This run uses the IHP SG13G2 PDK with a modified .lib file. The gates' delay, capacitance and power values were changed, so the results differ from those of the original IHP SG13G2. The other PDK files (.lef, .gds, wire RC) are unchanged.

<file path="config.mk">
export PLATFORM = ihp-sg13g2
export DESIGN_NAME = wb_csr_bank_param_flat
export DESIGN_NICKNAME = d
export VERILOG_FILES = /design/src/rtl/wb_csr_bank_param_if.sv /design/src/rtl/wb_csr_bank_param.sv /design/src/flat_wrapper.sv
export SDC_FILE = /design/constraint.sdc
export NUM_CORES = 1
export LEC_CHECK = 0
export BUFFER_PORTS_ARGS = -buffer_cell sg13g2_buf_2
export CAP_MARGIN = 10
export CORE_AREA = 24 24 130 133
export CTS_CLUSTER_DIAMETER = 40
export DETAILED_ROUTE_END_ITERATION = 8
export DIE_AREA = 0 0 154 157
export LIB_FILES = /design/modified/sg13g2_stdcell_typ_1p20V_25C.lib
export PLACE_DENSITY = 0.74
export SLEW_MARGIN = 20
export SYNTH_ARGS = -nofsm -noshare
export SYNTH_HDL_FRONTEND = slang
export SYNTH_SLANG_ARGS = --single-unit
export TNS_END_PERCENT = 100
</file>
<file path="constraint.sdc">
create_clock -name clk40MHz_i -period 3.3 [get_ports clk40MHz_i]
set_clock_uncertainty 0.1 [all_clocks]
set_input_delay 0.66 -clock clk40MHz_i [delete_from_list [all_inputs] [get_ports clk40MHz_i]]
set_output_delay 0.66 -clock clk40MHz_i [all_outputs]
set_load 0.02 [all_outputs]
</file>
<file path="src/rtl/wb_csr_bank_param_if.sv">
// Wishbone-style slave bus used by the CSR bank: request, address/data and the
// registered ack/err response plus the combinational block-select flag.
interface wb_csr_bank_param_if #(
    parameter int ADR_W  = 16,
    parameter int DATA_W = 8
);
    logic [ADR_W-1:0]  wb_adr_i;
    logic [ADR_W-1:0]  wb_base_adr_i;
    logic              wb_wen_i;
    logic              wb_stb_i;
    logic [DATA_W-1:0] wb_dat_i;
    logic [DATA_W-1:0] wb_dat_o;
    logic              wb_ack_o;
    logic              wb_err_o;
    logic              wb_val_o;

    modport slave (
        input  wb_adr_i, wb_base_adr_i, wb_wen_i, wb_stb_i, wb_dat_i,
        output wb_dat_o, wb_ack_o, wb_err_o, wb_val_o
    );

    modport master (
        output wb_adr_i, wb_base_adr_i, wb_wen_i, wb_stb_i, wb_dat_i,
        input  wb_dat_o, wb_ack_o, wb_err_o, wb_val_o
    );
endinterface

</file>
<file path="src/rtl/wb_csr_bank_param.sv">
// Parametrised control/status register bank with self-clearing pulse bits and a
// one-shot ack/err handshake. Define CSR_LOCK_EN to add a write-once LOCK register.
module wb_csr_bank_param #(
    parameter int ADR_W        = 16,
    parameter int DATA_W       = 8,
    parameter int BLK_ADR_BITS = 5,
    parameter int N_CTRL       = 4,
    parameter int N_STAT       = 2,
    parameter logic [N_CTRL*DATA_W-1:0] CTRL_RST   = '0,
    parameter logic [N_CTRL*DATA_W-1:0] PULSE_MASK = '0
) (
    input  logic                       clk40MHz_i,
    input  logic                       rst_i,
    wb_csr_bank_param_if.slave         wb,
    output logic [N_CTRL*DATA_W-1:0]   ctrl_o,
    output logic [N_CTRL-1:0]          ctrl_wr_o,
    input  logic [N_STAT*DATA_W-1:0]   stat_i
);

    generate
        if (N_CTRL + N_STAT + 1 > 2**BLK_ADR_BITS) begin : g_bad_cfg
            $error("wb_csr_bank_param: register map does not fit in BLK_ADR_BITS");
        end
    endgenerate

    typedef enum logic [1:0] {S_IDLE, S_RESP, S_HOLD} state_t;

    state_t                    state_q, state_d;
    logic                      ack_q, ack_d;
    logic                      err_q, err_d;
    logic [DATA_W-1:0]         dat_q, dat_d;
    logic [N_CTRL*DATA_W-1:0]  ctrl_q, ctrl_d;
    logic [N_CTRL-1:0]         ctrl_wr_q, ctrl_wr_d;

    logic [31:0]               off_n;
    logic                      hit_ctrl, hit_stat, hit_lock, locked;
    logic [DATA_W-1:0]         rd_val;

    assign off_n = 32'(wb.wb_adr_i[BLK_ADR_BITS-1:0]);
    // XOR-and-shift compares only the block-select bits above the local offset.
    assign wb.wb_val_o = (((wb.wb_adr_i ^ wb.wb_base_adr_i) >> BLK_ADR_BITS) == '0);

`ifdef CSR_LOCK_EN
    logic lock_q, lock_d;
    assign hit_lock = (off_n == 32'(N_CTRL + N_STAT));
    assign locked   = lock_q;

    always_ff @(posedge clk40MHz_i or posedge rst_i) begin
        if (rst_i) lock_q <= 1'b0;
        else       lock_q <= lock_d;
    end
`else
    assign hit_lock = 1'b0;
    assign locked   = 1'b0;
`endif

    always_ff @(posedge clk40MHz_i or posedge rst_i) begin
        if (rst_i) begin
            state_q   <= S_IDLE;
            ack_q     <= 1'b0;
            err_q     <= 1'b0;
            dat_q     <= '0;
            ctrl_q    <= CTRL_RST;
            ctrl_wr_q <= '0;
        end else begin
            state_q   <= state_d;
            ack_q     <= ack_d;
            err_q     <= err_d;
            dat_q     <= dat_d;
            ctrl_q    <= ctrl_d;
            ctrl_wr_q <= ctrl_wr_d;
        end
    end

    always_comb begin
        state_d   = state_q;
        ack_d     = 1'b0;
        err_d     = 1'b0;
        dat_d     = dat_q;
        // Pulse bits fall back to 0 unless this cycle's write sets them again.
        ctrl_d    = ctrl_q & ~PULSE_MASK;
        ctrl_wr_d = '0;
        hit_ctrl  = 1'b0;
        hit_stat  = 1'b0;
        rd_val    = '0;
`ifdef CSR_LOCK_EN
        lock_d    = lock_q;
        if (hit_lock) rd_val = {{(DATA_W-1){1'b0}}, lock_q};
`endif
        for (int k = 0; k < N_CTRL; k++) begin
            if (off_n == 32'(k)) begin
                hit_ctrl = 1'b1;
                rd_val   = ctrl_q[k*DATA_W +: DATA_W];
            end
        end
        for (int j = 0; j < N_STAT; j++) begin
            if (off_n == 32'(N_CTRL + j)) begin
                hit_stat = 1'b1;
                rd_val   = stat_i[j*DATA_W +: DATA_W];
            end
        end

        case (state_q)
            S_IDLE: begin
                if (wb.wb_stb_i && wb.wb_val_o) begin
                    state_d = S_RESP;
                    if (wb.wb_wen_i) begin
                        if (hit_ctrl && !locked) begin
                            ack_d = 1'b1;
                            for (int k = 0; k < N_CTRL; k++) begin
                                if (off_n == 32'(k)) begin
                                    ctrl_d[k*DATA_W +: DATA_W] = wb.wb_dat_i;
                                    ctrl_wr_d[k]               = 1'b1;
                                end
                            end
                        end else if (hit_lock) begin
                            ack_d = 1'b1;
`ifdef CSR_LOCK_EN
                            lock_d = lock_q | wb.wb_dat_i[0];
`endif
                        end else begin
                            err_d = 1'b1;
                            dat_d = '0;
                        end
                    end else if (hit_ctrl || hit_stat || hit_lock) begin
                        ack_d = 1'b1;
                        dat_d = rd_val;
                    end else begin
                        err_d = 1'b1;
                        dat_d = '0;
                    end
                end
            end
            S_RESP:  state_d = S_HOLD;
            S_HOLD:  if (!wb.wb_stb_i) state_d = S_IDLE;
            default: state_d = S_IDLE;
        endcase
    end

    assign wb.wb_ack_o = ack_q;
    assign wb.wb_err_o = err_q;
    assign wb.wb_dat_o = dat_q;
    assign ctrl_o      = ctrl_q;
    assign ctrl_wr_o   = ctrl_wr_q;

endmodule

</file>
<file path="src/flat_wrapper.sv">
// flat-port wrapper written by rule: the top's interface ports become plain ports
module wb_csr_bank_param_flat 
#(
    parameter int ADR_W        = 16,
    parameter int DATA_W       = 8,
    parameter int BLK_ADR_BITS = 5,
    parameter int N_CTRL       = 4,
    parameter int N_STAT       = 2,
    parameter logic [N_CTRL*DATA_W-1:0] CTRL_RST   = '0,
    parameter logic [N_CTRL*DATA_W-1:0] PULSE_MASK = '0
)
  (clk40MHz_i, rst_i, ctrl_o, ctrl_wr_o, stat_i, wb_wb_adr_i, wb_wb_base_adr_i, wb_wb_wen_i, wb_wb_stb_i, wb_wb_dat_i, wb_wb_dat_o, wb_wb_ack_o, wb_wb_err_o, wb_wb_val_o);
  wb_csr_bank_param_if #(.ADR_W(ADR_W), .DATA_W(DATA_W)) wb_i ();
  input  logic clk40MHz_i;
  input  logic rst_i;
  output logic [N_CTRL*DATA_W-1:0] ctrl_o;
  output logic [N_CTRL-1:0] ctrl_wr_o;
  input  logic [N_STAT*DATA_W-1:0] stat_i;
  input wire logic [$bits(wb_i.wb_adr_i)-1:0] wb_wb_adr_i;
  input wire logic [$bits(wb_i.wb_base_adr_i)-1:0] wb_wb_base_adr_i;
  input wire logic [$bits(wb_i.wb_wen_i)-1:0] wb_wb_wen_i;
  input wire logic [$bits(wb_i.wb_stb_i)-1:0] wb_wb_stb_i;
  input wire logic [$bits(wb_i.wb_dat_i)-1:0] wb_wb_dat_i;
  output wire logic [$bits(wb_i.wb_dat_o)-1:0] wb_wb_dat_o;
  output wire logic [$bits(wb_i.wb_ack_o)-1:0] wb_wb_ack_o;
  output wire logic [$bits(wb_i.wb_err_o)-1:0] wb_wb_err_o;
  output wire logic [$bits(wb_i.wb_val_o)-1:0] wb_wb_val_o;
  assign wb_i.wb_adr_i = wb_wb_adr_i;
  assign wb_i.wb_base_adr_i = wb_wb_base_adr_i;
  assign wb_i.wb_wen_i = wb_wb_wen_i;
  assign wb_i.wb_stb_i = wb_wb_stb_i;
  assign wb_i.wb_dat_i = wb_wb_dat_i;
  assign wb_wb_dat_o = wb_i.wb_dat_o;
  assign wb_wb_ack_o = wb_i.wb_ack_o;
  assign wb_wb_err_o = wb_i.wb_err_o;
  assign wb_wb_val_o = wb_i.wb_val_o;
  wb_csr_bank_param #(.ADR_W(ADR_W), .DATA_W(DATA_W), .BLK_ADR_BITS(BLK_ADR_BITS), .N_CTRL(N_CTRL), .N_STAT(N_STAT), .CTRL_RST(CTRL_RST), .PULSE_MASK(PULSE_MASK)) u_core (.clk40MHz_i(clk40MHz_i), .rst_i(rst_i), .wb(wb_i), .ctrl_o(ctrl_o), .ctrl_wr_o(ctrl_wr_o), .stat_i(stat_i));
endmodule
</file>
<file path="ihp-sg13g2_excerpts/config.mk">
# From ihp-sg13g2/config.mk (excerpt)
# A value set with ?= is a default, which the design's own settings replace.
export DONT_USE_CELLS += \
sg13g2_lgcp_1 \
sg13g2_sighold \
sg13g2_slgcp_1 \
sg13g2_dfrbp_2
export IO_PLACER_V ?= Metal2
export IO_PLACER_H ?= Metal3
export MIN_ROUTING_LAYER    ?= Metal2
export MAX_ROUTING_LAYER    ?= Metal5
</file>
<file path="ihp-sg13g2_excerpts/tech.lef">
# From ihp-sg13g2/lef/sg13g2_tech.lef (excerpt)
LAYER Metal1
  TYPE ROUTING ;
  DIRECTION HORIZONTAL ;
  PITCH 0.42 ;
  WIDTH 0.16 ;
END Metal1
LAYER Metal2
  TYPE ROUTING ;
  DIRECTION VERTICAL ;
  PITCH 0.48 ;
  WIDTH 0.20 ;
END Metal2
LAYER Metal3
  TYPE ROUTING ;
  DIRECTION HORIZONTAL ;
  PITCH 0.42 ;
  WIDTH 0.20 ;
END Metal3
LAYER Metal4
  TYPE ROUTING ;
  DIRECTION VERTICAL ;
  PITCH 0.48 ;
  WIDTH 0.20 ;
END Metal4
LAYER Metal5
  TYPE ROUTING ;
  DIRECTION HORIZONTAL ;
  PITCH 0.42 ;
  WIDTH 0.20 ;
END Metal5
# From ihp-sg13g2/lef/sg13g2_stdcell.lef (excerpt)
SITE CoreSite
  CLASS CORE ;
  SIZE 0.48 BY 3.78 ;
END CoreSite
</file>
<file path="ihp-sg13g2_excerpts/setRC.tcl">
# From ihp-sg13g2/setRC.tcl (excerpt)
# kohm/um and pF/um, for estimates until the routed wires are extracted.
set_layer_rc -layer Metal2 -resistance 2.53519E-03 -capacitance 1.69121E-04
set_layer_rc -layer Metal3 -resistance 1.54329E-03 -capacitance 1.82832E-04
set_layer_rc -layer Metal4 -resistance 6.31424E-04 -capacitance 1.66454E-04
set_layer_rc -layer Metal5 -resistance 6.84051E-04 -capacitance 8.57431E-05
set_wire_rc -signal -resistance 2.07259E-03 -capacitance 1.73072E-04
set_wire_rc -clock -resistance 2.48603E-03 -capacitance 1.44812E-04
</file>
<file path="ihp-sg13g2_excerpts/modified/cells.lib">
/* Modified .lib (not the original IHP SG13G2 values) */
/* An excerpt, not the whole library; the values are the modified ones that the flow read. Cells:
   for some kinds of gate, the type with the most total area after synthesis (run 1). It also covers
   part of the worst setup path after synthesis (run 1). Some of that path's arcs have their delay
   table, with only the index points near the path's slews and loads. Of an arc's conditions, only
   those that set its delay on the path are kept. Further tables are examples, with their first few
   index points only. Other cells, attributes and tables are omitted. */
/* /design/modified/sg13g2_stdcell_typ_1p20V_25C.lib (modified) */
library (sg13g2_stdcell_typ_1p20V_25C) {
  delay_model : table_lookup;
  capacitive_load_unit (1,pf);
  leakage_power_unit : "1pW";
  time_unit : "1ns";
  voltage_unit : "1V";
  nom_voltage : 1.2;
  power_lut_template (POWER_7x7ds1) {
    variable_1 : input_transition_time;
    variable_2 : total_output_net_capacitance;
  }
  lu_table_template (TIMING_DELAY_7x7ds1) {
    variable_1 : input_net_transition;
    variable_2 : total_output_net_capacitance;
  }
  power_lut_template (passive_POWER_7x1ds1) {
    variable_1 : input_transition_time;
  }
  cell (sg13g2_a22oi_1) {
    area : 10.8486;
    cell_leakage_power : 193.022;
    pin (Y) {
      direction : "output";
      function : "!((A1*A2)+(B1*B2))";
      max_capacitance : 0.3;
      timing () {
        related_pin : "A1";
        timing_sense : negative_unate;
        timing_type : combinational;
        cell_rise (TIMING_DELAY_7x7ds1) {
          index_1 ("0.0186, 0.0966, 0.174");
          index_2 ("0.001, 0.0234, 0.039");
          values ( \
            "0.043801, 0.150295, 0.22335", \
            "0.0664427, 0.177273, 0.25063", \
            "0.0799069, 0.199729, 0.273742" \
          );
        }
      }
    }
    pin (A1) {
      direction : "input";
      capacitance : 0.00282429;
      rise_capacitance : 0.00280332;
      fall_capacitance : 0.00284525;
    }
    pin (A2) {
      direction : "input";
      capacitance : 0.00281708;
      rise_capacitance : 0.00286382;
      fall_capacitance : 0.00277034;
    }
    pin (B1) {
      direction : "input";
      capacitance : 0.00276446;
      rise_capacitance : 0.0028893;
      fall_capacitance : 0.00263964;
    }
    pin (B2) {
      direction : "input";
      capacitance : 0.002744;
      rise_capacitance : 0.0028017;
      fall_capacitance : 0.00268632;
    }
  }
  cell (sg13g2_and2_1) {
    area : 9.072;
    cell_leakage_power : 162.38;
    pin (X) {
      direction : "output";
      function : "(A*B)";
      max_capacitance : 0.3;
    }
    pin (A) {
      direction : "input";
      capacitance : 0.00279682;
      rise_capacitance : 0.00279881;
      fall_capacitance : 0.00279481;
    }
    pin (B) {
      direction : "input";
      capacitance : 0.00278973;
      rise_capacitance : 0.00284845;
      fall_capacitance : 0.00273101;
    }
  }
  cell (sg13g2_and3_2) {
    area : 12.7008;
    pin (X) {
      direction : "output";
      function : "(A*B*C)";
      max_capacitance : 0.6;
      timing () {
        related_pin : "B";
        timing_sense : positive_unate;
        timing_type : combinational;
        cell_rise (TIMING_DELAY_7x7ds1) {
          index_1 ("0.0966, 0.174");
          index_2 ("0.001, 0.0468, 0.078");
          values ( \
            "0.213482, 0.337674, 0.400865", \
            "0.249476, 0.375714, 0.439173" \
          );
        }
      }
    }
    pin (A) {
      direction : "input";
      capacitance : 0.00280991;
      rise_capacitance : 0.0028058;
      fall_capacitance : 0.00281401;
    }
    pin (B) {
      direction : "input";
      capacitance : 0.00277636;
      rise_capacitance : 0.00282791;
      fall_capacitance : 0.0027248;
    }
    pin (C) {
      direction : "input";
      capacitance : 0.00278062;
      rise_capacitance : 0.00284456;
      fall_capacitance : 0.00271669;
    }
  }
  cell (sg13g2_and4_1) {
    area : 14.5152;
    pin (X) {
      direction : "output";
      function : "(A*B*C*D)";
      max_capacitance : 0.3;
      timing () {
        related_pin : "D";
        timing_sense : positive_unate;
        timing_type : combinational;
        cell_rise (TIMING_DELAY_7x7ds1) {
          index_1 ("0.0186, 0.0966, 0.174, 0.3294");
          index_2 ("0.001, 0.0234");
          values ( \
            "0.19414, 0.309296", \
            "0.23299, 0.348679", \
            "0.261524, 0.378667", \
            "0.305393, 0.426303" \
          );
        }
      }
    }
    pin (A) {
      direction : "input";
      capacitance : 0.00260675;
      rise_capacitance : 0.00259204;
      fall_capacitance : 0.00262145;
    }
    pin (B) {
      direction : "input";
      capacitance : 0.00274537;
      rise_capacitance : 0.00278329;
      fall_capacitance : 0.00270744;
    }
    pin (C) {
      direction : "input";
      capacitance : 0.00274031;
      rise_capacitance : 0.00278847;
      fall_capacitance : 0.00269215;
    }
    pin (D) {
      direction : "input";
      capacitance : 0.00274907;
      rise_capacitance : 0.00280761;
      fall_capacitance : 0.00269051;
    }
  }
  cell (sg13g2_buf_1) {
    area : 7.2576;
    cell_leakage_power : 153.341;
    pin (X) {
      direction : "output";
      function : "A";
      max_capacitance : 0.3;
    }
    pin (A) {
      direction : "input";
      capacitance : 0.00187861;
      rise_capacitance : 0.00190297;
      fall_capacitance : 0.00185426;
    }
  }
  cell (sg13g2_buf_8) {
    area : 23.5872;
    pin (X) {
      direction : "output";
      function : "A";
      max_capacitance : 2.4;
      timing () {
        related_pin : "A";
        timing_sense : positive_unate;
        timing_type : combinational;
        cell_rise (TIMING_DELAY_7x7ds1) {
          index_1 ("0.0186, 0.0966, 0.174");
          index_2 ("0.001, 0.1872");
          values ( \
            "0.0497247, 0.114553", \
            "0.0833739, 0.149249", \
            "0.105266, 0.172888" \
          );
        }
      }
    }
    pin (A) {
      direction : "input";
      capacitance : 0.0071096;
      rise_capacitance : 0.00722835;
      fall_capacitance : 0.00699086;
    }
  }
  cell (sg13g2_dfrbpq_1) {
    area : 48.9888;
    cell_leakage_power : 724.933;
    pin (Q) {
      direction : "output";
      function : "IQ";
      max_capacitance : 0.3;
      timing () {
        related_pin : "CLK";
        timing_sense : non_unate;
        timing_type : rising_edge;
        cell_rise (TIMING_DELAY_7x7ds1) {
          index_1 ("0.0186, 0.0966");
          index_2 ("0.001, 0.0234, 0.039");
          values ( \
            "0.243847, 0.345627, 0.4132", \
            "0.302457, 0.405135, 0.472889" \
          );
        }
      }
    }
    pin (CLK) {
      direction : "input";
      capacitance : 0.00224344;
      rise_capacitance : 0.00240517;
      fall_capacitance : 0.00205475;
      internal_power () {
        rise_power (passive_POWER_7x1ds1) {
          index_1 ("0.0186, 0.0966");
          values ( \
            "0.00916884, 0.00884821" \
          );
        }
      }
    }
    pin (D) {
      direction : "input";
      capacitance : 0.00114989;
      rise_capacitance : 0.00114172;
      fall_capacitance : 0.00115807;
    }
    pin (RESET_B) {
      direction : "input";
      capacitance : 0.00412019;
      rise_capacitance : 0.00412824;
      fall_capacitance : 0.00411349;
    }
    ff (IQ,IQN) {
      clear : "RESET_B'";
      clocked_on : "CLK";
      next_state : "D";
    }
  }
  cell (sg13g2_inv_1) {
    area : 5.4432;
    cell_leakage_power : 122.226;
    pin (Y) {
      direction : "output";
      function : "!(A)";
      max_capacitance : 0.3;
      timing () {
        related_pin : "A";
        timing_sense : negative_unate;
        timing_type : combinational;
        cell_rise (TIMING_DELAY_7x7ds1) {
          index_1 ("0.0186, 0.0966, 0.174");
          index_2 ("0.001, 0.0234, 0.039");
          values ( \
            "0.0205647, 0.0848969, 0.128137", \
            "0.0398334, 0.127379, 0.172342", \
            "0.0494593, 0.16103, 0.211237" \
          );
        }
      }
    }
    pin (A) {
      direction : "input";
      capacitance : 0.0026954;
      rise_capacitance : 0.00274405;
      fall_capacitance : 0.00264677;
    }
  }
  cell (sg13g2_mux2_1) {
    area : 18.144;
    cell_leakage_power : 285.753;
    pin (X) {
      direction : "output";
      function : "(!S*A0)+(S*A1)";
      max_capacitance : 0.3;
      timing () {
        related_pin : "S";
        timing_sense : negative_unate;
        timing_type : combinational;
        when : "(A0 * !A1)";
        cell_fall (TIMING_DELAY_7x7ds1) {
          index_1 ("0.0186, 0.0966");
          index_2 ("0.001, 0.0234");
          values ( \
            "0.144151, 0.212871", \
            "0.178872, 0.247517" \
          );
        }
      }
      internal_power () {
        related_pin : "S";
        rise_power (POWER_7x7ds1) {
          index_1 ("0.0186, 0.0966, 0.174");
          index_2 ("0.001, 0.0234");
          values ( \
            "0.00689835, 0.0071876", \
            "0.00682893, 0.00710351", \
            "0.00680521, 0.00702599" \
          );
        }
      }
    }
    pin (A0) {
      direction : "input";
      capacitance : 0.00244688;
      rise_capacitance : 0.00248425;
      fall_capacitance : 0.00240951;
    }
    pin (A1) {
      direction : "input";
      capacitance : 0.00253846;
      rise_capacitance : 0.00257567;
      fall_capacitance : 0.00250124;
    }
    pin (S) {
      direction : "input";
      capacitance : 0.00444427;
      rise_capacitance : 0.004485;
      fall_capacitance : 0.00440355;
    }
  }
  cell (sg13g2_nand3_1) {
    area : 9.072;
    cell_leakage_power : 149.958;
    pin (Y) {
      direction : "output";
      function : "!(A*B*C)";
      max_capacitance : 0.3;
      timing () {
        related_pin : "A";
        timing_sense : negative_unate;
        timing_type : combinational;
        cell_rise (TIMING_DELAY_7x7ds1) {
          index_1 ("0.0186, 0.0966");
          index_2 ("0.001, 0.0234");
          values ( \
            "0.0274119, 0.0956443", \
            "0.0527448, 0.141634" \
          );
        }
      }
    }
    pin (A) {
      direction : "input";
      capacitance : 0.00239021;
      rise_capacitance : 0.00242006;
      fall_capacitance : 0.00236035;
    }
    pin (B) {
      direction : "input";
      capacitance : 0.00249788;
      rise_capacitance : 0.00258538;
      fall_capacitance : 0.00241038;
    }
    pin (C) {
      direction : "input";
      capacitance : 0.00247271;
      rise_capacitance : 0.00257321;
      fall_capacitance : 0.00237221;
    }
  }
  cell (sg13g2_nor2b_1) {
    area : 9.072;
    cell_leakage_power : 222.741;
    pin (Y) {
      direction : "output";
      function : "!(A+!B_N)";
      max_capacitance : 0.3;
    }
    pin (A) {
      direction : "input";
      capacitance : 0.00339124;
      rise_capacitance : 0.00347696;
      fall_capacitance : 0.00330551;
    }
    pin (B_N) {
      direction : "input";
      capacitance : 0.00262848;
      rise_capacitance : 0.00266351;
      fall_capacitance : 0.00259346;
    }
  }
  cell (sg13g2_nor4_2) {
    area : 21.7728;
    pin (Y) {
      direction : "output";
      function : "!(A+B+C+D)";
      max_capacitance : 0.6;
      timing () {
        related_pin : "A";
        timing_sense : negative_unate;
        timing_type : combinational;
        cell_rise (TIMING_DELAY_7x7ds1) {
          index_1 ("0.0186, 0.0966");
          index_2 ("0.001, 0.0468");
          values ( \
            "0.132333, 0.459476", \
            "0.162625, 0.490423" \
          );
        }
      }
    }
    pin (A) {
      direction : "input";
      capacitance : 0.0066803;
      rise_capacitance : 0.00660313;
      fall_capacitance : 0.00675746;
    }
    pin (B) {
      direction : "input";
      capacitance : 0.00663191;
      rise_capacitance : 0.00661178;
      fall_capacitance : 0.00665202;
    }
    pin (C) {
      direction : "input";
      capacitance : 0.00657959;
      rise_capacitance : 0.00661217;
      fall_capacitance : 0.00654701;
    }
    pin (D) {
      direction : "input";
      capacitance : 0.00641941;
      rise_capacitance : 0.00663367;
      fall_capacitance : 0.00620514;
    }
  }
  cell (sg13g2_o21ai_1) {
    area : 9.072;
    cell_leakage_power : 179.829;
    pin (Y) {
      direction : "output";
      function : "!((A1+A2)*B1)";
      max_capacitance : 0.3;
      timing () {
        related_pin : "A1";
        timing_sense : negative_unate;
        timing_type : combinational;
        cell_rise (TIMING_DELAY_7x7ds1) {
          index_1 ("0.0186, 0.0966, 0.174");
          index_2 ("0.001, 0.0234");
          values ( \
            "0.0621626, 0.207973", \
            "0.0886739, 0.23811", \
            "0.105912, 0.263901" \
          );
        }
      }
      internal_power () {
        related_pin : "B1";
        rise_power (POWER_7x7ds1) {
          index_1 ("0.0186, 0.0966, 0.174");
          index_2 ("0.001, 0.0234");
          values ( \
            "0.00127734, 0.0016647", \
            "0.00116167, 0.00148667", \
            "0.0012735, 0.00137757" \
          );
        }
      }
    }
    pin (A1) {
      direction : "input";
      capacitance : 0.00256238;
      rise_capacitance : 0.00263278;
      fall_capacitance : 0.00249198;
    }
    pin (A2) {
      direction : "input";
      capacitance : 0.00253886;
      rise_capacitance : 0.00268093;
      fall_capacitance : 0.00239678;
    }
    pin (B1) {
      direction : "input";
      capacitance : 0.00243932;
      rise_capacitance : 0.00250771;
      fall_capacitance : 0.00237093;
    }
  }
  cell (sg13g2_or2_1) {
    area : 9.072;
    cell_leakage_power : 236.684;
    pin (X) {
      direction : "output";
      function : "(A+B)";
      max_capacitance : 0.3;
      timing () {
        related_pin : "A";
        timing_sense : positive_unate;
        timing_type : combinational;
        cell_rise (TIMING_DELAY_7x7ds1) {
          index_1 ("0.0186, 0.0966, 0.174");
          index_2 ("0.001, 0.0234");
          values ( \
            "0.062567, 0.135799", \
            "0.103819, 0.177631", \
            "0.130422, 0.205199" \
          );
        }
      }
    }
    pin (A) {
      direction : "input";
      capacitance : 0.0021725;
      rise_capacitance : 0.00216418;
      fall_capacitance : 0.00218081;
    }
    pin (B) {
      direction : "input";
      capacitance : 0.00202147;
      rise_capacitance : 0.00206708;
      fall_capacitance : 0.00197584;
    }
  }
  cell (sg13g2_xor2_1) {
    area : 14.5152;
    cell_leakage_power : 334.519;
    pin (X) {
      direction : "output";
      function : "(A^B)";
      max_capacitance : 0.3;
      timing () {
        related_pin : "A";
        timing_sense : positive_unate;
        timing_type : combinational;
        when : "!B";
        cell_fall (TIMING_DELAY_7x7ds1) {
          index_1 ("0.0186, 0.0966, 0.174");
          index_2 ("0.001, 0.0234");
          values ( \
            "0.0990523, 0.168585", \
            "0.131738, 0.202416", \
            "0.153706, 0.226342" \
          );
        }
      }
    }
    pin (A) {
      direction : "input";
      capacitance : 0.00499838;
      rise_capacitance : 0.00505788;
      fall_capacitance : 0.00493889;
    }
    pin (B) {
      direction : "input";
      capacitance : 0.00446798;
      rise_capacitance : 0.00453859;
      fall_capacitance : 0.00439737;
    }
  }
}
</file>
(results with the modified .lib)
Word level (Yosys, flattened, before mapping)
Cells that the tools add are included.
{ "totals": {"inputBits": 60, "word_cells": 66, "regBits": 48} }
{ "classes": {"muxes": 35, "n_eq_ne": 10, "n_reduce_logical": 11, "bitwise": 1} }
{ "op_table": {"columns": ["cell", "count"], "rows": [
  ["$mux 8", 9],
  ["$logic_not 32->1", 1],
  ["$reduce_and 5->1", 4],
  ["$mux 1", 19],
  ["$logic_not 16->1", 1],
  ["$mux 4", 4],
  ["$xor 16x16->16", 1],
  ["$eq 5x2->1 const B", 2],
  ["$eq 5x3->1 const B", 2],
  ["$pmux 2 s3", 1],
  ["$eq 5x1->1 const B", 1],
  ["$mux 2", 2],
  ["$ne 2x2->1 const B", 2],
  ["$reduce_and 3->1", 1],
  ["$eq 2x1->1 const B", 1],
  ["$eq 2x2->1 const B", 1],
  ["$logic_not 2->1", 1],
  ["$ne 2x1->1 const B", 1],
  ["$reduce_and 2->1", 1],
  ["$logic_and 1x1->1", 1],
  ["$logic_or 1x1->1", 1]
]} }

Depth between registers and ports, before layout
Gate-level depths: netlist (run 1).
{ "logic_depth": {"depth_word": 10, "depth_mapped": 7, "depth_no_buf": 5} }

Worst setup path after synthesis (run 1)
Ideal clock, no wire load.
{ "synth_timing": {"kind": "input to register", "from": "input port wb_wb_adr_i[12]", "to": "register u_core.ctrl_q[24] (netlist: u_core.ctrl_o[24])", "path_slack_ns": 1.204, "arrival_ns": 1.804, "setup_time_ns": 0.192, "required_ns": 3.008, "stages": 6, "n_path_buf": 1, "cell_sequence": "xor2_1 nor4_2 and3_2 and4_1 buf_8 mux2_1"} }
{ "synth_between": {"elab_chain_cells": 4} }
{ "synth_lines": {"columns": ["element", "line_no", "text"], "rows": [
  ["from (decl)", "flat_wrapper.sv:19", "input wire logic [$bits(wb_i.wb_adr_i)-1:0] wb_wb_adr_i;"],
  ["$xor 16x16->16", "wb_csr_bank_param.sv:41", "assign wb.wb_val_o = (((wb.wb_adr_i ^ wb.wb_base_adr_i) >> BLK_ADR_BITS) == '0);"],
  ["$logic_not 16->1", "wb_csr_bank_param.sv:41", null],
  ["net wb_wb_val_o", "flat_wrapper.sv:27", "output wire logic [$bits(wb_i.wb_val_o)-1:0] wb_wb_val_o;"],
  ["$logic_and 1x1->1", "wb_csr_bank_param.sv:105", "if (wb.wb_stb_i && wb.wb_val_o) begin"],
  ["$reduce_and 5->1 (no line)", null, null],
  ["to (signal assigned)", "wb_csr_bank_param.sv:70", "ctrl_q <= ctrl_d;"],
  ["to (decl)", "wb_csr_bank_param.sv:32", "logic [N_CTRL*DATA_W-1:0] ctrl_q, ctrl_d;"]
]} }
The timed path passes the listed nets, and every way through them passes these cells.
A chain may end at the register's enable or synchronous reset.

Final worst setup path (run 1)
{ "layout_timing": {"from": "input port wb_wb_adr_i[12]", "to": "register u_core.ctrl_q[2] (netlist: u_core.ctrl_o[2])"} }
{ "layout_between": {"elab_chain_cells": 4} }
{ "layout_lines": {"columns": ["element", "line_no"], "rows": [
  ["$xor 16x16->16", "wb_csr_bank_param.sv:41"],
  ["$logic_not 16->1", "wb_csr_bank_param.sv:41"],
  ["$logic_and 1x1->1", "wb_csr_bank_param.sv:105"],
  ["$reduce_and 5->1 (no line)", null]
]} }
Every way passes these cells.

Use of the excerpt's cells after synthesis (run 1)
{ "synth_cell_usage": {"columns": ["lib_cell", "count", "total_area_um2"], "rows": [
  ["dfrbpq_1", 48, 2351.5],
  ["mux2_1", 40, 725.8],
  ["o21ai_1", 24, 217.7],
  ["xor2_1", 11, 159.7],
  ["a22oi_1", 14, 151.9],
  ["nor2b_1", 8, 72.6],
  ["nand3_1", 7, 63.5],
  ["inv_1", 11, 59.9],
  ["buf_1", 8, 58.1],
  ["buf_8", 2, 47.2],
  ["nor4_2", 2, 43.5],
  ["and2_1", 2, 18.1],
  ["and4_1", 1, 14.5],
  ["and3_2", 1, 12.7],
  ["or2_1", 1, 9.1],
  ["other types (12)", 29, 348.4],
  ["total", 209, 4354.0]
]} }

Worst setup path after synthesis (run 1), arc by arc
Ideal clock, no wire load.
{ "synth_path_start": {"kind": "input to register", "input_arrival_ns": 0.6600} }
{ "synth_path_arcs": {"columns": ["lib_cell", "arc", "edge_in_out", "in_slew_ns", "output_load_pF", "cell_delay_ns"], "rows": [
  ["xor2_1", "A -> X", "fall -> fall", 0.0000, 0.0068, 0.1091],
  ["nor4_2", "A -> Y", "fall -> rise", 0.0649, 0.0080, 0.2003],
  ["and3_2", "B -> X", "rise -> rise", 0.1567, 0.0306, 0.3227],
  ["and4_1", "D -> X", "rise -> rise", 0.1236, 0.0072, 0.2753],
  ["buf_8", "A -> X", "rise -> rise", 0.0770, 0.0359, 0.0872],
  ["mux2_1", "S -> X", "rise -> fall", 0.0300, 0.0012, 0.1497]
]} }
{ "synth_path_end": {"arrival_ns": 1.8042, "required_ns": 3.0082, "path_slack_ns": 1.2040} }

(results with the modified .lib)
==> metrics.cfg, run 1 <==
[route]
wl_per_cell_um=32.31
vias=1911
dr.first_iter.drc_count=76
dr.pass1.iters=4
routed_wl_um=10600
vias_per_cell=5.826
drc=0
ant_nets=0

[power]
cellPowerDensity_mw_per_mm2=162.5
p_sw_frac=0.1507
clkPwrFrac=0.194
p_leak_nw=620.6
switchingPower_mw=0.1327
vdd_drop_max_uv=1609
pwr-share-seq=0.741
comb_power_share=0.065
intPower_mw=0.7469

[clock_tree]
worstSkewPairLatency_ns=0.19
hold_buffers=0
cts.clk_slew.worst_paths_ns=0.03
post-cts-setup-buffer-count=0
cts-root-buf=buf_4
cts_resized=0
numCtsBuffers=9
htree_num_levels=3
cts_tree=built
clock-sinks=48
cts.path.max_buffers=2

[floorplanning]
die_h_um=157
core_mm2=0.01118
io_pins=107
dieArea_mm2=0.02418
tap_cells=0
die_w_um=154
initial_utilization=0.3896
placementRows=28

[job]
maxCapViolCount=0

[final_layout]
finalNonFillerCells=328
area_delta_synth_final_pct=24.37
multi_input_area_mm2=0.001791
num-fill-cells=684
antenna_cells=0
drive_gt1_frac=0.3506
final_nets=390
regArea_mm2=0.002351

[logic_synthesis]
syn_nets=269
synth_cell_type_count=27
yosysTopAreaCell=dfrbpq_1
ys_top_cells_by_area=dfrbpq_1, mux2_1, o21ai_1, xor2_1, a22oi_1
yosysWarnings=1
synth.cell_area_mm2=0.004355
ys_ff_latch=48
netlist_instances=209
avgSynthCellArea_um2=20.84
synth.top_cell.area_share=0.5401
synth_seq_area_share=0.5401

[setup_path]
crit_chain=buf_2, xor2_1, nor4_2, and3_2, nand4_1, buf_1, mux2_1
worstPathArrival_ns=2.18
crit_start=wb_wb_adr_i[12]
worstSetupPathType=input port to flop
critPathSlowestCell=nand4_1
crit_path_end_kind=flop
crit_fanout=5
slowest_delay_ns=0.42
cp-start-kind=input port
reg2reg_from=u_core.state_q[0]$_DFFE_PP0P_
worst_ep_required_time_ns=3.21

[worst_hold_path]
hold_path.startpoint=u_core.wb.wb_dat_o[7]$_DFFE_PP0P_
hold_class=flop to flop

[global_routing]
grt_max_degree=9
metal4_usage=0.004432
antenna_found_initial=0
grtUsagemetal3=0.08528
grt_pass1_wl_um=15360
gr-usage-metal2=0.1621
grt.total_usage=0.06031
grt_overflow=0
grt_pass1_vias=2105
grt_busiest_layer=Metal2

[run_status]
outcome=finished clean

[timing]
slew_viol_final=0
fin_crit_ns=2.270
setup_viol=0
finalSetupTns_ns=0
hold_viol_final=0
finalCritPeriodShare=0.6879
rsz0062_at_grt=false
slew_headroom=0.8230
tightest_slew_ns=0.4439
fmax_mhz=440.5
fanout_violations=0

[placement]
gp_congestion=0.5247
place_hpwl_um=8960
dp_cells=319
io_buffer_count=101

[path summary, 6_finish.rpt]
kind	to	slack [ns]	cells after the start
worst max register to register	u_core.ctrl_o[2]$_DFFE_PP0P_	1.46	5
min in group asynchronous	u_core.wb.wb_err_o$_DFF_PP0_	0.76	2
worst max-delay path	u_core.ctrl_o[2]$_DFFE_PP0P_	1.03	7
max in group asynchronous	u_core.ctrl_o[31]$_DFFE_PP0P_	1.70	6
worst min register to register	u_core.wb.wb_dat_o[7]$_DFFE_PP0P_	0.30	2
worst min-delay path	u_core.wb.wb_dat_o[7]$_DFFE_PP0P_	0.30	2
[final cells by class]
| cell class | count | area share |
|---|---|---|
| inverters | 11 | 0.01106 |
| multi-input cells | 136 | 0.3307 |
| flip-flops and latches | 48 | 0.4342 |
| repair buffers | 124 | 0.2000 |
| clock buffers | 9 | 0.02412 |
[flip-flops by register name, summed over array words and instances, names as in the netlist]
register	count
u_core.ctrl_o	32
u_core.ctrl_wr_o	4
u_core.state_q	2
u_core.wb.wb_ack_o	1
u_core.wb.wb_dat_o	8
u_core.wb.wb_err_o	1
[cell usage in the layout (no fill, tap or decap), drive strengths merged]
| cell type | instances |
|---|---|
| a21oi | 7 |
| nor3 | 7 |
| nor2 | 1 |
| and2 | 3 |
| or2 | 1 |
| mux2 | 40 |
| xor2 | 11 |
| nor2b | 8 |
| and4 | 1 |
| nand4 | 4 |
| nand2 | 1 |
| nand3 | 7 |
| mux4 | 2 |
| o21ai | 24 |
| and3 | 2 |
| a22oi | 14 |
| dfrbpq | 48 |
| nand2b | 1 |
| inv | 11 |
| buf | 133 |
| nor4 | 2 |
[power by group through the flow]
stage,logic [mW],clock network [mW],registers (mW)
6_report,0.0571,0.170,0.653
5_1_grt,0.0632,0.199,0.651
4_1_cts,0.0571,0.177,0.652
3_5_place_dp,0.0569,0,0.659
3_3_place_gp,0.0549,0,0.659
2_1_floorplan,0.0280,0,0.660
[logic make-up (layout without fill, tap and decap cells)]
group           Yosys count  after routing  share of synthesized area
simple gates             38             38                    0.09084
buf+inv                  25            144                    0.04876
compound gates           45             45                    0.09947
xor+xnor                 11             11                    0.03667
flops                    48             48                     0.5401
mux                      42             42                     0.1842
[cell usage after synthesis]
library cell,instances
nor3_2,1
a22oi_1,14
a21oi_1,7
mux4_1,2
or2_1,1
buf_8,2
nor4_2,2
nor2_1,1
and4_1,1
nor3_1,6
buf_1,8
nand3_1,7
nor2b_1,8
nand4_1,4
buf_4,2
nand2_1,1
and3_2,1
dfrbpq_1,48
o21ai_1,24
nand2b_1,1
and2_1,2
inv_1,11
and3_1,1
buf_2,2
xor2_1,11
and2_2,1
mux2_1,40
[stage by stage]
stage / power (mW) / setup WS [ns] / hold WS [ns] / util / instance area (um^2)
after detailed placement: 0.7164 / 0.8418 / 0.2881 / 0.4729 / 5285
after global placement: 0.7143 / 0.8487 / 0.2864 / 0.4729 / 5285
after CTS: 0.8867 / 1.046 / 0.3042 / 0.4846 / 5416
after global routing: 0.9133 / 0.9311 / 0.3285 / 0.4846 / 5416
after floorplan: 0.6878 / 1.204 / 0.2852 / - / 4355
final: 0.8802 / 1.030 / 0.3006 / 0.4846 / 5416
[critical path, delay by kind of cell]
kind | cells | cell delay, ns
mux | 1 | 0.17
xor+xnor | 1 | 0.12
simple gates | 3 | 0.96
buf+inv | 2 | 0.26
[routing by layer]
| metal | up-vias | wire length, um |
|---|---|---|
| Metal1 | 1034 | - |
| Metal2 | 840 | 6038 |
| Metal3 | 37 | 4201 |
| Metal4 | 0 | 359 |
| Metal5 | - | 0 |
(Power assumes the default switching activity.)
==> run 2, diff against run 1 <==
--- a/config.mk
+++ b/config.mk
@@ -12,7 +12,7 @@
 export DETAILED_ROUTE_END_ITERATION = 8
 export DIE_AREA = 0 0 154 157
 export LIB_FILES = /design/modified/sg13g2_stdcell_typ_1p20V_25C.lib
-export PLACE_DENSITY = 0.74
+export PLACE_DENSITY = 0.76
 export SLEW_MARGIN = 20
 export SYNTH_ARGS = -nofsm -noshare
 export SYNTH_HDL_FRONTEND = slang
==> constraint.sdc (replaced) <==
create_clock -name clk40MHz_i -period 2 [get_ports clk40MHz_i]
set_clock_uncertainty 0.1 [all_clocks]
set_input_delay 0.4 -clock clk40MHz_i [delete_from_list [all_inputs] [get_ports clk40MHz_i]]
set_output_delay 0.4 -clock clk40MHz_i [all_outputs]
set_load 0.02 [all_outputs]
(results with the modified .lib)
==> metrics.cfg, run 2 (same netlist as run 1, synthesis figures left out) <==
[global_routing]
grt_overflow=0  ; unchanged
gr-usage-metal2=0.1578  ; -0.004240
grt_busiest_layer=Metal2
grt_pass1_vias=2079  ; -1.2%
grtUsagemetal3=0.08760  ; +0.002313
antenna_found_initial=0  ; unchanged
metal4_usage=0.001734  ; -0.002698
grt_max_degree=9  ; unchanged
grt.total_usage=0.05948  ; -0.0008296
grt_pass1_wl_um=15260  ; -0.65%

[final_layout]
final_common_cell=buf_2
antenna_cells=0  ; unchanged
num-fill-cells=667  ; -2.5%
final_nets=399  ; +2.3%
area_delta_synth_final_pct=26.00
largest_register_ffs=32  ; unchanged
drive_gt1_frac=0.3501  ; -0.0004614
layout_common_cells=buf_2, dfrbpq_1, mux2_1

[clock_tree]
numCtsBuffers=9  ; unchanged
htree_num_levels=3  ; unchanged
worstSkewPairLatency_ns=0.19  ; about the same
cts_resized=0  ; unchanged
clock-sinks=48  ; unchanged
hold_buffers=0  ; unchanged
cts.clk_slew.worst_paths_ns=0.04  ; about the same
cts.path.max_buffers=2  ; unchanged
post-cts-setup-buffer-count=0  ; unchanged
cts_tree=built
cts-root-buf=buf_4

[route]
dr.first_iter.drc_count=84  ; +11%
ant_nets=0  ; unchanged
vias_per_cell=5.727  ; -1.7%
vias=1930  ; +0.99%
dr.pass1.iters=4  ; unchanged
drc=0  ; unchanged
routed_wl_um=10680  ; +0.73%
wl_per_cell_um=31.68  ; -2.0%

[power]
power_mw=1.457  ; +65%
cellPowerDensity_mw_per_mm2=265.5  ; +63%
vdd_drop_max_uv=3432  ; +110%
p_leak_nw=620.9  ; about the same

[placement]
place_hpwl_um=8994  ; +0.38%
gp_congestion=0.5295  ; +0.91%
preCtsSetupSlack_ns=0.07553  ; -0.7663 ns
io_buffer_count=101  ; unchanged

[floorplanning]
dieArea_mm2=0.02418  ; unchanged
die_h_um=157  ; unchanged
core_mm2=0.01118  ; unchanged
die_w_um=154  ; unchanged
tap_cells=0  ; unchanged
io_pins=107  ; unchanged
placementRows=28  ; unchanged
initial_utilization=0.3896  ; unchanged

[timing]
slew_headroom=0.9076  ; +0.08469
hold_viol_final=0  ; unchanged
holdWs_ns=0.2981  ; -0.002487 ns
finalCritPeriodShare=0.8637
rsz0062_at_grt=false
fanout_violations=0  ; unchanged
slew_viol_final=0  ; unchanged
finalSetupTns_ns=0  ; unchanged
setup_slack_ns=0.2727  ; -0.7574 ns
tightest_slew_ns=0.2316  ; -0.2123 ns
fmax_mhz=578.9
setup_viol=0  ; unchanged
fin_crit_ns=1.727

[setup_path]
critPathSlowestCell=and3_2
crit_path_end_kind=output port
crit_fanout=4  ; -1
cp-start-kind=input port
slowest_delay_ns=0.26  ; -0.16 ns
crit_top_cell=buf_2
crit_chain=buf_2, xor2_1, nor4_2, and3_2, buf_1, buf_2
worstSetupPathType=input port to output port
worstPathArrival_ns=1.23  ; -0.95 ns
worst_ep_required_time_ns=1.50  ; -1.71 ns

[run_status]
outcome=finished clean

[worst_hold_path]
hold_class=input port to flop

[job]
maxCapViolCount=0  ; unchanged

## run 2: cell types whose count changed in the layout (fill, tap and decap cells not counted), sizes merged
cell  before  now
buf      133  142
## run 2: worst max-delay path, delay by kind of cell
kind	cells	cell delay [ns]
AND/OR/NAND/NOR	2	0.46
XOR/XNOR	1	0.12
buffers and inverters	3	0.24
## run 2: power by group
part	switching, mW	total (mW)	internal [mW]
Combinational	0.0565	0.0964	0.0398
Sequential	0.000116	1.08	1.08
Clock	0.166	0.284	0.117
## run 2: final timing paths
| kind | cells past startpoint | start | to | slack [ns] |
|---|---|---|---|---|
| worst max-delay path | 6 | wb_wb_adr_i[12] | wb_wb_val_o | 0.27 |
| worst min-delay path | 3 | wb_wb_stb_i | u_core.state_q[1]$_DFFE_PP0P_ | 0.30 |
| worst max register to register | 5 | u_core.state_q[0]$_DFFE_PP0P_ | u_core.ctrl_o[24]$_DFFE_PP0P_ | 0.37 |
| worst min register to register | 2 | u_core.wb.wb_dat_o[4]$_DFFE_PP0P_ | u_core.wb.wb_dat_o[4]$_DFFE_PP0P_ | 0.30 |
| max in group asynchronous | 4 | rst_i | u_core.ctrl_o[15]$_DFFE_PP0P_ | 0.92 |
| min in group asynchronous | 2 | rst_i | u_core.state_q[1]$_DFFE_PP0P_ | 0.46 |
## run 2: layout make-up
type / count / area, um^2 / area share
inverter: 11 / 59.88 / 0.01091
timing repair buffer: 133 / 1154 / 0.2103
clock buffer: 9 / 130.6 / 0.02381
multi-input combinational: 136 / 1791 / 0.3264
sequential: 48 / 2351 / 0.4286
## run 2: routing by layer
metal	wire length [um]	up-vias
Metal1	-	1048
Metal2	6150	856
Metal3	4300	26
Metal4	226	0
Metal5	0	-
## run 2: per-stage QoR
stage	std cells	cell area, um^2	util
floorplan	209	4355	-
global placement	328	5356	0.4792
detailed placement	328	5356	0.4792
CTS	337	5487	0.4909
global route	337	5487	0.4909
finish	337	5487	0.4909
==> run 3, diff against run 2 <==
--- a/config.mk
+++ b/config.mk
@@ -9,10 +9,11 @@
 export CAP_MARGIN = 10
 export CORE_AREA = 24 24 130 133
 export CTS_CLUSTER_DIAMETER = 40
+export CTS_CLUSTER_SIZE = 5
 export DETAILED_ROUTE_END_ITERATION = 8
 export DIE_AREA = 0 0 154 157
 export LIB_FILES = /design/modified/sg13g2_stdcell_typ_1p20V_25C.lib
-export PLACE_DENSITY = 0.76
+export PLACE_DENSITY = 0.74
 export SLEW_MARGIN = 20
 export SYNTH_ARGS = -nofsm -noshare
 export SYNTH_HDL_FRONTEND = slang
==> constraint.sdc (replaced) <==
create_clock -name clk40MHz_i -period 1.59 [get_ports clk40MHz_i]
set_clock_uncertainty 0.1 [all_clocks]
set_input_delay 0.318 -clock clk40MHz_i [delete_from_list [all_inputs] [get_ports clk40MHz_i]]
set_output_delay 0.318 -clock clk40MHz_i [all_outputs]
set_load 0.02 [all_outputs]
(results with the modified .lib)
==> metrics.cfg, run 3 (same netlist as run 1, synthesis figures left out) <==
[final_layout]
largest_register_ffs=32  ; unchanged
final_common_cell=buf_2
area_delta_synth_final_pct=30.21
final_cell_area_mm2=0.005670  ; +3.3%
finalNonFillerCells=351  ; +4.2%
layout_common_cells=buf_2, dfrbpq_1, mux2_1
drive_gt1_frac=0.3618  ; +0.01167
antenna_cells=0  ; unchanged
final_nets=413  ; +3.5%

[setup_path]
worst_ep_required_time_ns=1.50  ; about the same
worst-path-buf-inv=3  ; unchanged
worstPathArrival_ns=1.48  ; +0.25 ns
worstSetupPathType=input port to flop
crit_path_end_kind=flop
slowest_delay_ns=0.26  ; about the same
crit_fanout=5  ; +1
cpLargestDelayFamily=simple AND/OR/NAND/NOR gates
cp-start-kind=input port
crit_chain=buf_2, xor2_1, nor4_2, and3_2, and4_1, buf_2, buf_8, mux2_1
critPathSlowestCell=and3_2
crit_top_cell=buf_2

[route]
dr.pass1.iters=4  ; unchanged
routed_wl_um=11150  ; +4.4%
wl_per_cell_um=31.76  ; +0.26%
drc=0  ; unchanged
dr.first_iter.drc_count=130  ; +55%
vias_per_cell=5.798  ; +1.2%
vias=2035  ; +5.4%
ant_nets=0  ; unchanged

[timing]
rsz0062_at_grt=true
fin_crit_ns=1.571
slew_viol_final=0  ; unchanged
holdWs_ns=0.2062  ; -0.09198 ns
hold_viol_final=0  ; unchanged
tightest_slew_ns=0.2448  ; +0.01322 ns
setup_viol=0  ; unchanged
finalCritPeriodShare=0.9884
fmax_mhz=636.3
fanout_violations=0  ; unchanged
slew_headroom=0.9024  ; -0.005274

[floorplanning]
die_w_um=154  ; unchanged
io_pins=107  ; unchanged
tap_cells=0  ; unchanged
dieArea_mm2=0.02418  ; unchanged
core_mm2=0.01118  ; unchanged
placementRows=28  ; unchanged
initial_utilization=0.3896  ; unchanged
die_h_um=157  ; unchanged

[clock_tree]
cts_tree=built
numCtsBuffers=9  ; unchanged
worstSkewPairLatency_ns=0.19  ; about the same
clock-sinks=48  ; unchanged
cts.clk_slew.worst_paths_ns=0.04  ; about the same
cts.path.max_buffers=2  ; unchanged
cts-root-buf=buf_4
hold_buffers=0  ; unchanged
htree_num_levels=3  ; unchanged

[global_routing]
antenna_found_initial=0  ; unchanged
grt_pass1_vias=2155  ; +3.7%
grt.total_usage=0.06234  ; +0.002862
grt_max_degree=9  ; unchanged
grt_pass1_wl_um=15950  ; +4.5%
grt_overflow=0  ; unchanged

[placement]
dpl_cell_area_mm2=0.005429  ; +1.4%
gp_congestion=0.5260  ; -0.66%
dp_cells=337  ; +2.7%
io_buffer_count=101  ; unchanged
place_hpwl_um=9379  ; +4.3%

[job]
maxCapViolCount=0  ; unchanged

[run_status]
outcome=finished clean

[power]
power_mw=1.847  ; +27%
vdd_drop_max_uv=4878  ; +42%
cellPowerDensity_mw_per_mm2=325.8  ; +23%
p_leak_nw=610.4  ; -1.7%

[worst_hold_path]
hold_class=input port to flop

run 3: cell count changes in the layout (fill, tap and decap cells not counted), sizes merged:
cell / previous run / this run
buf: 142 / 156
run 3: what timing repair did:
item	in CTS	in global routing
gates cloned	0	0
pin swaps	3	3
gates resized for setup	1	8
endpoints found under the setup margin	14	36
setup buffers	2	3
run 3: path summary, 6_finish.rpt:
path	slack, ns	cells after the start	start	endpoint
max in group asynchronous	0.60	4	rst_i	u_core.ctrl_o[24]$_DFFE_PP0P_
min in group asynchronous	0.36	2	rst_i	u_core.state_q[0]$_DFFE_PP0P_
max reg2reg	0.07	7	u_core.state_q[0]$_DFFE_PP0P_	u_core.ctrl_o[19]$_DFFE_PP0P_
min	0.21	3	wb_wb_stb_i	u_core.state_q[1]$_DFFE_PP0P_
min reg2reg	0.30	2	u_core.wb.wb_dat_o[2]$_DFFE_PP0P_	u_core.wb.wb_dat_o[2]$_DFFE_PP0P_
max	0.02	8	wb_wb_adr_i[11]	u_core.ctrl_o[29]$_DFFE_PP0P_
run 3: metal layers:
metal   part of all wire  up-vias  routed length, um  track usage
Metal4             0.019        0                215     0.001734
Metal5                 0        -                  0            0
Metal3              0.38       46               4259      0.08702
Metal1                 -     1081                  -            -
Metal2              0.60      908               6673       0.1719
run 3: final cells by class:
class | count | area, um^2
Fill cell | 654 | 5507
Timing Repair Buffer | 147 | 1330
Sequential cell | 48 | 2351
Clock buffer | 9 | 130.6
Inverter | 11 | 59.88
Multi-Input combinational cell | 136 | 1798
run 3: worst reg2reg max path, stage by stage (launching register included):
cell and delay, ns:
dfrbpq_1 0.31, nor3_2 0.17, and2_2 0.20, buf_1 0.10, nand4_1 0.13, buf_2 0.10, buf_2 0.08, mux2_1 0.15
run 3: through the flow:
step / setup WS [ns] / utilization / TNS [ns]
2_1_floorplan: -0.1463 / - / -1.757
3_3_place_gp: -0.2908 / 0.4857 / -6.166
3_5_place_dp: -0.2867 / 0.4857 / -7.404
4_1_cts: 0.002855 / 0.4995 / 0
5_1_grt: -0.06712 / 0.5073 / -0.7086
6_report: 0.01852 / 0.5073 / 0
run 3: power breakdown:
part	switching (mW)	total (mW)	internal, mW
Sequential	0.000160	1.35	1.35
Combinational	0.0721	0.127	0.0546
Clock	0.219	0.367	0.148
Total	0.291	1.85	1.56
